==> src/rtl/m2_block_scheduler.sv <==
// m2_block_scheduler: IDCT-stage sequencer. Walks every 8x8 block (Y, U, V) and
// launches the fetch / compute-T / compute-S / write-back engines in the overlapped
// two-megastate pipeline. It tracks block coordinates only.
module m2_block_scheduler #(
  parameter int unsigned Y_BLK_COLS  = 40,
  parameter int unsigned UV_BLK_COLS = 20,
  parameter int unsigned BLK_ROWS    = 30
) (
  input  logic       CLOCK_50_I,
  input  logic       Reset,
  input  logic       M2_start,
  output logic       M2_done,
  output logic       busy,
  output logic       fetch_start,
  input  logic       fetch_done,
  output logic       ct_start,
  input  logic       ct_done,
  output logic       cs_start,
  input  logic       cs_done,
  output logic       write_start,
  input  logic       write_done,
  output logic [1:0] fetch_plane,
  output logic [5:0] fetch_col,
  output logic [4:0] fetch_row,
  output logic [1:0] write_plane,
  output logic [5:0] write_col,
  output logic [4:0] write_row
);

  localparam int unsigned N_BLK = BLK_ROWS * (Y_BLK_COLS + 2 * UV_BLK_COLS);
  localparam int unsigned CNT_W = $clog2(N_BLK + 1);
  localparam logic [CNT_W-1:0] N_CNT = CNT_W'(N_BLK);
  localparam logic [5:0] Y_COL_LAST  = 6'(Y_BLK_COLS - 1);
  localparam logic [5:0] UV_COL_LAST = 6'(UV_BLK_COLS - 1);
  localparam logic [4:0] ROW_LAST    = 5'(BLK_ROWS - 1);

  typedef struct packed {
    logic [1:0] plane;
    logic [5:0] col;
    logic [4:0] row;
  } coord_t;

  typedef enum logic [2:0] {
    S_IDLE,
    S_LI_F,
    S_LI_CT,
    S_MEGA_A,
    S_MEGA_B,
    S_LO_CS,
    S_LO_W,
    S_DONE
  } state_t;

  // Column fastest, then row, then plane. The final block of V holds its value.
  function automatic coord_t next_coord(input coord_t c);
    coord_t     n;
    logic [5:0] col_last;
    n        = c;
    col_last = (c.plane == 2'd0) ? Y_COL_LAST : UV_COL_LAST;
    if (c.col != col_last) begin
      n.col = c.col + 6'd1;
    end else if (c.row != ROW_LAST) begin
      n.col = '0;
      n.row = c.row + 5'd1;
    end else if (c.plane != 2'd2) begin
      n.col   = '0;
      n.row   = '0;
      n.plane = c.plane + 2'd1;
    end
    return n;
  endfunction

  state_t           r_state;
  state_t           w_next_state;
  logic             r_issue;
  logic             w_next_issue;
  logic             r_lat_f;
  logic             r_lat_ct;
  logic             r_lat_cs;
  logic             r_lat_w;
  coord_t           r_fco;
  coord_t           r_wco;
  logic [CNT_W-1:0] r_fcnt;

  logic w_exp_f;
  logic w_exp_ct;
  logic w_exp_cs;
  logic w_exp_w;
  logic w_phase_end;
  logic w_frame_go;
  logic w_acc_f;
  logic w_acc_w;

  // State register plus the ISSUE flag marking the first cycle of every phase.
  always_ff @(posedge CLOCK_50_I) begin
    if (Reset) begin
      r_state <= S_IDLE;
      r_issue <= 1'b0;
    end else begin
      r_state <= w_next_state;
      r_issue <= w_next_issue;
    end
  end

  // Next-state, phase-completion and engine launch decode.
  always_comb begin
    w_next_state = r_state;
    w_next_issue = 1'b0;
    w_exp_f      = 1'b0;
    w_exp_ct     = 1'b0;
    w_exp_cs     = 1'b0;
    w_exp_w      = 1'b0;
    w_frame_go   = 1'b0;

    case (r_state)
      S_LI_F:   w_exp_f  = 1'b1;
      S_LI_CT:  w_exp_ct = 1'b1;
      S_MEGA_A: begin
        w_exp_cs = 1'b1;
        w_exp_f  = 1'b1;
      end
      S_MEGA_B: begin
        w_exp_ct = 1'b1;
        w_exp_w  = 1'b1;
      end
      S_LO_CS:  w_exp_cs = 1'b1;
      S_LO_W:   w_exp_w  = 1'b1;
      default:  ;
    endcase

    // A done counts if already latched or arriving now; ISSUE-cycle dones never count.
    w_phase_end = !r_issue && (w_exp_f || w_exp_ct || w_exp_cs || w_exp_w) &&
                  (!w_exp_f  || r_lat_f  || fetch_done) &&
                  (!w_exp_ct || r_lat_ct || ct_done)    &&
                  (!w_exp_cs || r_lat_cs || cs_done)    &&
                  (!w_exp_w  || r_lat_w  || write_done);

    w_acc_f = w_exp_f && !r_issue && fetch_done && !r_lat_f;
    w_acc_w = w_exp_w && !r_issue && write_done && !r_lat_w;

    case (r_state)
      S_IDLE: begin
        if (M2_start) begin
          w_frame_go   = 1'b1;
          w_next_state = S_LI_F;
          w_next_issue = 1'b1;
        end
      end
      S_LI_F: begin
        if (w_phase_end) begin
          w_next_state = S_LI_CT;
          w_next_issue = 1'b1;
        end
      end
      S_LI_CT: begin
        if (w_phase_end) begin
          w_next_state = (r_fcnt >= N_CNT) ? S_LO_CS : S_MEGA_A;
          w_next_issue = 1'b1;
        end
      end
      S_MEGA_A: begin
        if (w_phase_end) begin
          w_next_state = S_MEGA_B;
          w_next_issue = 1'b1;
        end
      end
      // Every block fetched means the write of block N-2 just finished.
      S_MEGA_B: begin
        if (w_phase_end) begin
          w_next_state = (r_fcnt >= N_CNT) ? S_LO_CS : S_MEGA_A;
          w_next_issue = 1'b1;
        end
      end
      S_LO_CS: begin
        if (w_phase_end) begin
          w_next_state = S_LO_W;
          w_next_issue = 1'b1;
        end
      end
      S_LO_W: begin
        if (w_phase_end) begin
          w_next_state = S_DONE;
        end
      end
      S_DONE:  w_next_state = S_IDLE;
      default: w_next_state = S_IDLE;
    endcase

    fetch_start = r_issue && w_exp_f;
    ct_start    = r_issue && w_exp_ct;
    cs_start    = r_issue && w_exp_cs;
    write_start = r_issue && w_exp_w;
    M2_done     = (r_state == S_DONE);
    busy        = (r_state != S_IDLE);
  end

  // Sticky done latches, block coordinates and the saturating fetched-block count.
  always_ff @(posedge CLOCK_50_I) begin
    if (Reset) begin
      r_lat_f  <= 1'b0;
      r_lat_ct <= 1'b0;
      r_lat_cs <= 1'b0;
      r_lat_w  <= 1'b0;
      r_fco    <= '0;
      r_wco    <= '0;
      r_fcnt   <= '0;
    end else begin
      if (w_frame_go || r_issue || w_phase_end) begin
        r_lat_f  <= 1'b0;
        r_lat_ct <= 1'b0;
        r_lat_cs <= 1'b0;
        r_lat_w  <= 1'b0;
      end else begin
        if (w_exp_f  && fetch_done) r_lat_f  <= 1'b1;
        if (w_exp_ct && ct_done)    r_lat_ct <= 1'b1;
        if (w_exp_cs && cs_done)    r_lat_cs <= 1'b1;
        if (w_exp_w  && write_done) r_lat_w  <= 1'b1;
      end

      if (w_frame_go) begin
        r_fco  <= '0;
        r_wco  <= '0;
        r_fcnt <= '0;
      end else begin
        if (w_acc_f) begin
          r_fco <= next_coord(r_fco);
          if (r_fcnt != N_CNT) r_fcnt <= r_fcnt + CNT_W'(1);
        end
        if (w_acc_w) r_wco <= next_coord(r_wco);
      end
    end
  end

  assign fetch_plane = r_fco.plane;
  assign fetch_col   = r_fco.col;
  assign fetch_row   = r_fco.row;
  assign write_plane = r_wco.plane;
  assign write_col   = r_wco.col;
  assign write_row   = r_wco.row;

endmodule
==> config.mk <==
export PLATFORM = asap7
export DESIGN_NAME = m2_block_scheduler
export DESIGN_NICKNAME = d
export VERILOG_FILES = /design/src/rtl/m2_block_scheduler.sv
export SDC_FILE = /design/constraint.sdc
export NUM_CORES = 1
export LEC_CHECK = 0
export BUFFER_PORTS_ARGS = -buffer_cell BUFx3_ASAP7_75t_R
export CORE_MARGIN = 1
export CORE_UTILIZATION = 35
export CORNER = WC
export DETAILED_ROUTE_END_ITERATION = 7
export PLACE_DENSITY = 0.61
export SLEW_MARGIN = 30
export SYNTH_ARGS = -nofsm -noshare
export SYNTH_HDL_FRONTEND = slang
export SYNTH_SLANG_ARGS = --single-unit
==> constraint.sdc <==
# times in ps, capacitances in fF
create_clock -name CLOCK_50_I -period 850 [get_ports CLOCK_50_I]
set_input_delay 85 -clock CLOCK_50_I [delete_from_list [all_inputs] [get_ports CLOCK_50_I]]
set_output_delay 85 -clock CLOCK_50_I [all_outputs]
set_load 10 [all_outputs]
==> impl_metrics.toml, run 1 <==
[clock_tree]
cts_tree = "done"
clockRootBuffer = "BUFx2"
cts_buffer_depth = 2
ctsHoldBuffers = 0
clkLatencyLatePin_ps = 85
htree_levels = 2
clock_sinks = 46
cts_resized = 0
cts_setup_buffers = 0
clk_pin_slew_worst_paths_ps = 65
cts_buffers = 5

[pwr]
powerDensity_nw_per_um2 = 3150
p_leak_nw = 615
peakVddDrop_v = 0.000923

[route]
postRouteWirelength_microns = 718
wl_per_cell_microns = 1.66
viasPerCell = 6.55
dr.pass1.iters = 2
drt-initial-drc-count = 83
final_antenna_net_count = 0
vias = 2831
drcViolationCount = 0

[synth]
synth_warnings = 1
avgSynthCellArea_sq_um = 0.120
syn-cell-area_sq_um = 38.8
synth_flop_cell = "DFFHQNx1"
synth_cell_types = 30
synth_top_area_frac = 0.346
synth_most_common_cell = "DFFHQNx1"
yosysTopAreaCell = "DFFHQNx1"
ys_seq_area_frac = 0.346
synthTopCellsByCount = "DFFHQNx1, INVx1, AND3x1"
syn_nets = 331
ys_async_sr_fraction = 0
synth_area_leaders = "DFFHQNx1, AND3x1, OR3x1"
synthCells = 324
ys_ff_latch = 46

[floorplanning]
ios = 39
die_y_microns = 12.5
start_util = 0.361
die_x_microns = 12.5
core_sq_um = 107
die-area_sq_um = 157
core.rowCount = 38

[sta]
worstMarginPinSlew_ps = 190
setup_viol = 0
fin_setup_tns_ps = 0
post-route-period-util = 0.721
fmaxAchievable_ghz = 1.63
finalCriticalPeriod_ps = 613
final_max_slew_viol_count = 0
hold_violations = 0
rsz0062_at_grt = "false"
relSlewSlack = 0.406
hold_slack_ps = 40.1
skew_ps = 9.02

[setup_path]
cp-end-kind = "flip-flop"
critical_path_arrival_ps = 678
path_max_fanout = 13
crit_type = "reg -> reg"
cp.required_ps = 914
critPathLaunchType = "flip-flop"
rrSetupSlack_ps = 237

[worst_hold_path]
hp-class = "in -> reg"

[place]
place_area_sq_um = 43.2
dp_hpwl_microns = 539
gp_congestion = 0.501
io_buffers = 38

[status]
status = "completed"

[layout]
fin_util = 0.410
drive_gt1_frac = 0.309
fin_nets = 362
n_antenna_cell = 0
areaGrowthSynthToFinish_pct = 13.6
fin_area_sq_um = 44.0

[global_route]
grt_pass1_vias = 2648
grt_max_degree = 33
grt_pass1_wl_microns = 1180
gr-total-overflow = 0
gr-usage-all-layers = 0.0575

[job]
cap_violations = 0
## state kept, by name, indices dropped and copies added, names as in the netlist
register and count:
r_lat_cs 1, fetch_row 5, r_lat_w 1, fetch_plane 2
r_lat_ct 1, write_plane 2, r_issue 1, r_fcnt 12
write_col 6, r_lat_f 1, fetch_col 6, write_row 5
r_state 3
## stage by stage
| step | worst slack (ps) | total power [mW] | cells |
|---|---|---|---|
| after floorplan | 352 | 0.106 | 324 |
| after global placement | 256 | 0.111 | 424 |
| after detailed placement | 250 | 0.111 | 424 |
| after CTS | 239 | 0.139 | 432 |
| after global routing | 218 | 0.143 | 432 |
| final | 237 | 0.139 | 432 |
## cells in the final DEF, fill, tap and decap left out, types with 12 or more instances in the layout
cell type,netlist,routed
DFFHQNx1,46,46
INVx1,44,44
BUFx3,1,38
AND3x1,31,31
OR3x1,25,25
OA21x2,19,19
AND2x2,17,17
NOR2x1,15,15
NAND2x1,14,14
AND4x1,12,12
AO21x1,12,12
## routing by layer
metal  routed length (microns)  track usage  part of all wire
M5                          22       0.0167             0.031
M2                         329        0.145              0.46
M7                           0            0                 0
M6                           0            0                 0
M3                         314        0.104              0.44
M4                          53       0.0177             0.074
## report_power, final
group	switching (mW)	internal (mW)
clock	0.0165	0.0129
combinational	0.0286	0.0186
sequential	0.00673	0.0548
total	0.0518	0.0863
## layout make-up
cell class / count / area, sq um
fill: 545 / 63.4
sequential: 46 / 13.4
inverter: 45 / 1.98
clock buffer: 7 / 0.773
timing repair buffer: 39 / 3.40
tap: 76 / 2.22
clock inverter: 1 / 0.0729
multi-input combinational: 218 / 22.2
## path summary, 6_finish.rpt
kind,from,endpoint,cells past startpoint
worst min register to register,r_lat_cs,r_lat_cs,1
worst max register to register,r_state[2],r_fcnt[10],6
worst max-delay path,r_state[2],r_fcnt[10],6
worst min-delay path,Reset,r_state[0],3
## critical path: stages, from the launching register on
cell and delay, ps:
DFFHQNx1 153, INVx2 61, OR5x1 121, OR4x1 90, OR4x1 81, XOR2x2 60, AND2x4 26
## cell families after synthesis
kind of cell              share of synthesized area
DFF                                           0.346
xor gates and xnor gates                     0.0496
and+or+nand+nor                               0.338
buffers and inverters                        0.0816
AOI/OAI and AO/OA                             0.185
No activity file was read; power rests on OpenSTA's default activity.
==> inputs of run 2 (changes only) <==
Settings changed: PLACE_DENSITY 0.61 to 0.63.
Clock period 850 ps to 560 ps, I/O delays scaled along.
==> impl_metrics.toml, run 2 (synthesis results as in run 1) <==
[pwr]
total_power_uw = 210
powerDensity_nw_per_um2 = 4710
peakVddDrop_v = 0.00151
p_leak_nw = 624

[global_route]
grt_max_degree = 16
gr-total-overflow = 0
grt_pass1_vias = 2772
grt_pass1_wl_microns = 1240
gr-usage-all-layers = 0.0599

[setup_path]
cp_num_buf_inv = 3
cp-end-kind = "primary output"
crit_family = "buffers and inverters"
rrSetupSlack_ps = 62
critPathLaunchType = "flip-flop"
worstReg2RegEnd = "write_row[2]"
crit_type = "reg -> out"
critical_path_arrival_ps = 447
cp.required_ps = 504
regToRegStartpoint = "r_state[2]"
cpPeakStageDelay_ps = 122
critical_path.cell_chain = "BUFx2, XNOR2x2, OR3x1, INVx1, BUFx3"
path_max_fanout = 7
cp_slowest_cell = "DFFHQNx1"
ff2ff_path_depth = 7

[layout]
largest_register_ffs = 12
final_common_cell = "DFFHQNx1"
fin_nets = 370
areaGrowthSynthToFinish_pct = 14.9
layout_common_cells = "DFFHQNx1, INVx1, BUFx3, AND3x1, OR3x1"
largest-register = "r_fcnt"
multi_input_area_sq_um = 22.2
n_antenna_cell = 0
stdcell_count = 440
drive_gt1_frac = 0.324
regArea_sq_um = 13.4
nFillCells = 553

[route]
drt-initial-drc-count = 66
drcViolationCount = 0
final_antenna_net_count = 0
vias = 2930
wl_per_cell_microns = 1.68
dr.pass1.iters = 3
postRouteWirelength_microns = 740
viasPerCell = 6.66

[clock_tree]
clock_sinks = 46
cts_setup_buffers = 0
cts_resized = 0
cts_tree = "done"
htree_levels = 2
clk_pin_slew_worst_paths_ps = 64
ctsHoldBuffers = 0
clkLatencyLatePin_ps = 84
cts_buffers = 5
cts_buffer_depth = 2
clockRootBuffer = "BUFx2"

[floorplanning]
die_x_microns = 12.5
ios = 39
core_sq_um = 107
die_y_microns = 12.5
start_util = 0.361
core.rowCount = 38
die-area_sq_um = 157

[place]
io_buffers = 38
gp_congestion = 0.512
dpl_worst_slack_ps = 73.3
dp_hpwl_microns = 567
dp.cells = 432

[sta]
setup_viol = 0
relSlewSlack = 0.473
fmaxAchievable_ghz = 1.99
worstMarginPinSlew_ps = 169
final_max_slew_viol_count = 0
hold_violations = 0
rsz0062_at_grt = "false"
setup_slack_ps = 57.2
finalCriticalPeriod_ps = 503
fin_setup_tns_ps = 0
post-route-period-util = 0.898
skew_ps = 8.52

[worst_hold_path]
hp-class = "in -> reg"
holdPathStages = 3
min_to = "r_state[0]"
hp-start = "Reset"

[status]
status = "completed"

[job]
cap_violations = 0
==> run 2: cell types whose count changed in the layout (fill, tap and decap cells not counted) <==
cell,before,now
BUFx4f,0,1
BUFx10,2,1
BUFx2,6,14
INVx3,1,0
BUFx3,38,39
==> run 2: worst max path at each step <==
stage | from | endpoint | slack [ps] | cells after the start
6_report | r_state[2] | cs_start | 57 | 5
5_1_grt | r_state[2] | cs_start | 42 | 5
4_1_cts | r_state[2] | cs_start | 58 | 5
3_5_place_dp | r_issue | r_fcnt[10] | 73 | 6
3_3_place_gp | r_issue | r_fcnt[10] | 78 | 6
2_1_floorplan | r_state[2] | r_fcnt[10] | 62 | 7
==> run 2: where the power goes <==
| part | switching (mW) | internal, mW |
|---|---|---|
| registers | 0.00509 | 0.0832 |
| clock network | 0.0246 | 0.0169 |
| logic | 0.0486 | 0.0309 |
==> run 2: final cells by class <==
| class | count | area share |
|---|---|---|
| Multi-Input combinational cell | 218 | 0.498 |
| Clock buffer | 8 | 0.0170 |
| Tap cell | 76 | 0.0497 |
| Inverter | 45 | 0.0445 |
| Sequential cell | 46 | 0.301 |
| Timing Repair Buffer | 47 | 0.0897 |
==> run 2: tightest hold or removal path, stage by stage <==
cell    delay (ps)
BUFx3           21
INVx1           22
AND3x1          28
==> run 2: metrics by stage <==
stage | util | hold WS [ps] | area (sq um)
after floorplan | - | 75.0 | 38.8
after global placement | 0.407 | 80.0 | 43.8
after detailed placement | 0.407 | 79.5 | 43.8
after CTS | 0.415 | 7.46 | 44.6
after global routing | 0.415 | 4.32 | 44.6
final | 0.415 | 10.9 | 44.6
==> run 2: routing by layer <==
metal,wire length (microns),GRT usage,up-vias
M3,343,0.116,131
M5,24,0.0164,0
M7,0,0,-
M2,303,0.138,1579
M6,0,0,0
M4,69,0.0232,20
M1,-,-,1200
==> inputs of run 3 (changes only) <==
Settings changed: ABC_AREA set to 1, PLACE_DENSITY 0.63 to 0.62, SETUP_SLACK_MARGIN set to 10.0.
==> impl_metrics.toml, run 3 <==
[status]
status = "completed"

[clock_tree]
htree_levels = 2
clock_sinks = 46
clk_pin_slew_worst_paths_ps = 42
cts_resized = 0
cts_tree = "done"
cts_buffers = 5
clkLatencyLatePin_ps = 84
cts_buffer_depth = 2
clockRootBuffer = "BUFx4"

[layout]
multi_input_area_sq_um = 34.4
fin_nets = 483
layout_common_cells = "NOR2x1, INVx1, NAND2x1, DFFHQNx1, AOI21x1"
areaGrowthSynthToFinish_pct = 11.7
largest-register = "r_fcnt"
drive_gt1_frac = 0.285
nFillCells = 740
largest_register_ffs = 12
n_antenna_cell = 0
fin_util = 0.396
final_common_cell = "NOR2x1"
fin_area_sq_um = 58.7
regArea_sq_um = 13.4
stdcell_count = 567

[pwr]
powerDensity_nw_per_um2 = 4130
peakVddDrop_v = 0.00159
total_power_uw = 243
p_leak_nw = 791

[sta]
fmaxAchievable_ghz = 1.90
skew_ps = 5.27
hold_violations = 0
relSlewSlack = 0.451
rsz0062_at_grt = "false"
finalCriticalPeriod_ps = 525
setup_viol = 0
final_max_slew_viol_count = 0
post-route-period-util = 0.938
worstMarginPinSlew_ps = 176
fin_setup_tns_ps = 0

[setup_path]
crit_type = "reg -> out"
cp.required_ps = 504
critPathLaunchType = "flip-flop"
cpPeakStageDelay_ps = 140
critical_path.cell_chain = "BUFx2, XOR2x2, NAND2x1, NOR2x1, BUFx3"
path_max_fanout = 6
rrSetupSlack_ps = 64
critical_path_arrival_ps = 469
ff2ff_path_depth = 9
cp_slowest_cell = "DFFHQNx1"
regToRegStartpoint = "r_state[0]"
cp-end-kind = "primary output"
worstReg2RegEnd = "fetch_col[0]"

[synth]
synth_warnings = 1
avgSynthCellArea_sq_um = 0.121
syn_nets = 440
syn-cell-area_sq_um = 52.5
synthTopCellsByCount = "NOR2x1, INVx1, NAND2x1"
synth_cell_types = 33
yosysTopAreaCell = "DFFHQNx1"
synth_flop_cell = "DFFHQNx1"
synthCells = 433
ys_seq_area_frac = 0.255
ys_async_sr_fraction = 0
synth_area_leaders = "DFFHQNx1, NOR2x1, AOI21x1"
ys_ff_latch = 46
synth_top_area_frac = 0.255
synth_most_common_cell = "NOR2x1"

[place]
dp_hpwl_microns = 685
io_buffers = 38
dp.cells = 558
gp_congestion = 0.534
place_area_sq_um = 57.6

[route]
dr.pass1.iters = 3
viasPerCell = 5.96
postRouteWirelength_microns = 859
wl_m4_microns = 49
final_antenna_net_count = 0
vias = 3377
drcViolationCount = 0
wl_per_cell_microns = 1.51
wirelength_m2_microns = 368
dr_wl_m3_microns = 417
drt-initial-drc-count = 37

[worst_hold_path]
hp-class = "in -> reg"
min_to = "r_state[2]"
holdPathStages = 3
hp-start = "Reset"

[global_route]
grt_pass1_vias = 3403
grt_max_degree = 23
gr-total-overflow = 0
gr-usage-all-layers = 0.0548
grt_pass1_wl_microns = 1470

[floorplanning]
start_util = 0.354
ios = 39
die_x_microns = 14.2
core.rowCount = 45
core_sq_um = 148
die-area_sq_um = 203
die_y_microns = 14.2

[job]
cap_violations = 0
[run 3: routing by layer]
layer | vias to the layer above | part of all wire | track usage
M6 | 0 | 0 | 0
M5 | 0 | 0.027 | 0.0133
M4 | 26 | 0.057 | 0.0168
M1 | 1459 | - | -
M7 | - | 0 | 0
M2 | 1793 | 0.43 | 0.125
M3 | 99 | 0.49 | 0.111
[run 3: logic make-up after synthesis]
kind of cell / after synthesis / synth area share
simple gates: 190 / 0.374
compound gates: 99 / 0.214
buf+inv: 76 / 0.0897
xor+xnor: 22 / 0.0672
flops: 46 / 0.255
[run 3: where the power goes]
part / total [mW] / internal [mW] / switching, mW
Clock: 0.0508 / 0.0250 / 0.0258
Combinational: 0.101 / 0.0311 / 0.0691
Sequential: 0.0910 / 0.0829 / 0.00800
[run 3: metrics by stage]
stage | hold WS, ps | worst slack (ps)
2_1_floorplan | 47.3 | 93.3
3_3_place_gp | 85.1 | 75.2
3_5_place_dp | 85.0 | 68.0
4_1_cts | 10.0 | 29.3
5_1_grt | 7.14 | 14.6
6_report | 11.9 | 34.7
[run 3: how the worst max path moves through the flow]
stage,startpoint,endpoint,depth (start not counted)
5_1_grt,r_state[2],ct_start,5
4_1_cts,r_state[2],ct_start,5
6_report,r_state[2],ct_start,5
3_3_place_gp,r_state[0],fetch_col[0],9
3_5_place_dp,r_state[0],fetch_col[0],9
2_1_floorplan,fetch_plane[0],fetch_col[0],8
[run 3: timing repair]
action	CTS	global route
setup buffers	0	0
hold buffers	1	0
hold endpoints to repair	2	0
[run 3: layout make-up]
| class | count | area share |
|---|---|---|
| multi-input combinational | 311 | 0.586 |
| sequential | 46 | 0.229 |
| timing repair buffer | 48 | 0.0701 |
| clock buffer | 7 | 0.0157 |
| clock inverter | 1 | 0.00124 |
| tap | 90 | 0.0447 |
| inverter | 64 | 0.0537 |
[run 3: worst max-delay path, delay by kind of cell (launching register included)]
family,cells,cell delay [ps]
flip-flops,1,140
buffers and inverters,2,123
AND/OR/NAND/NOR,2,62
XOR/XNOR,1,58
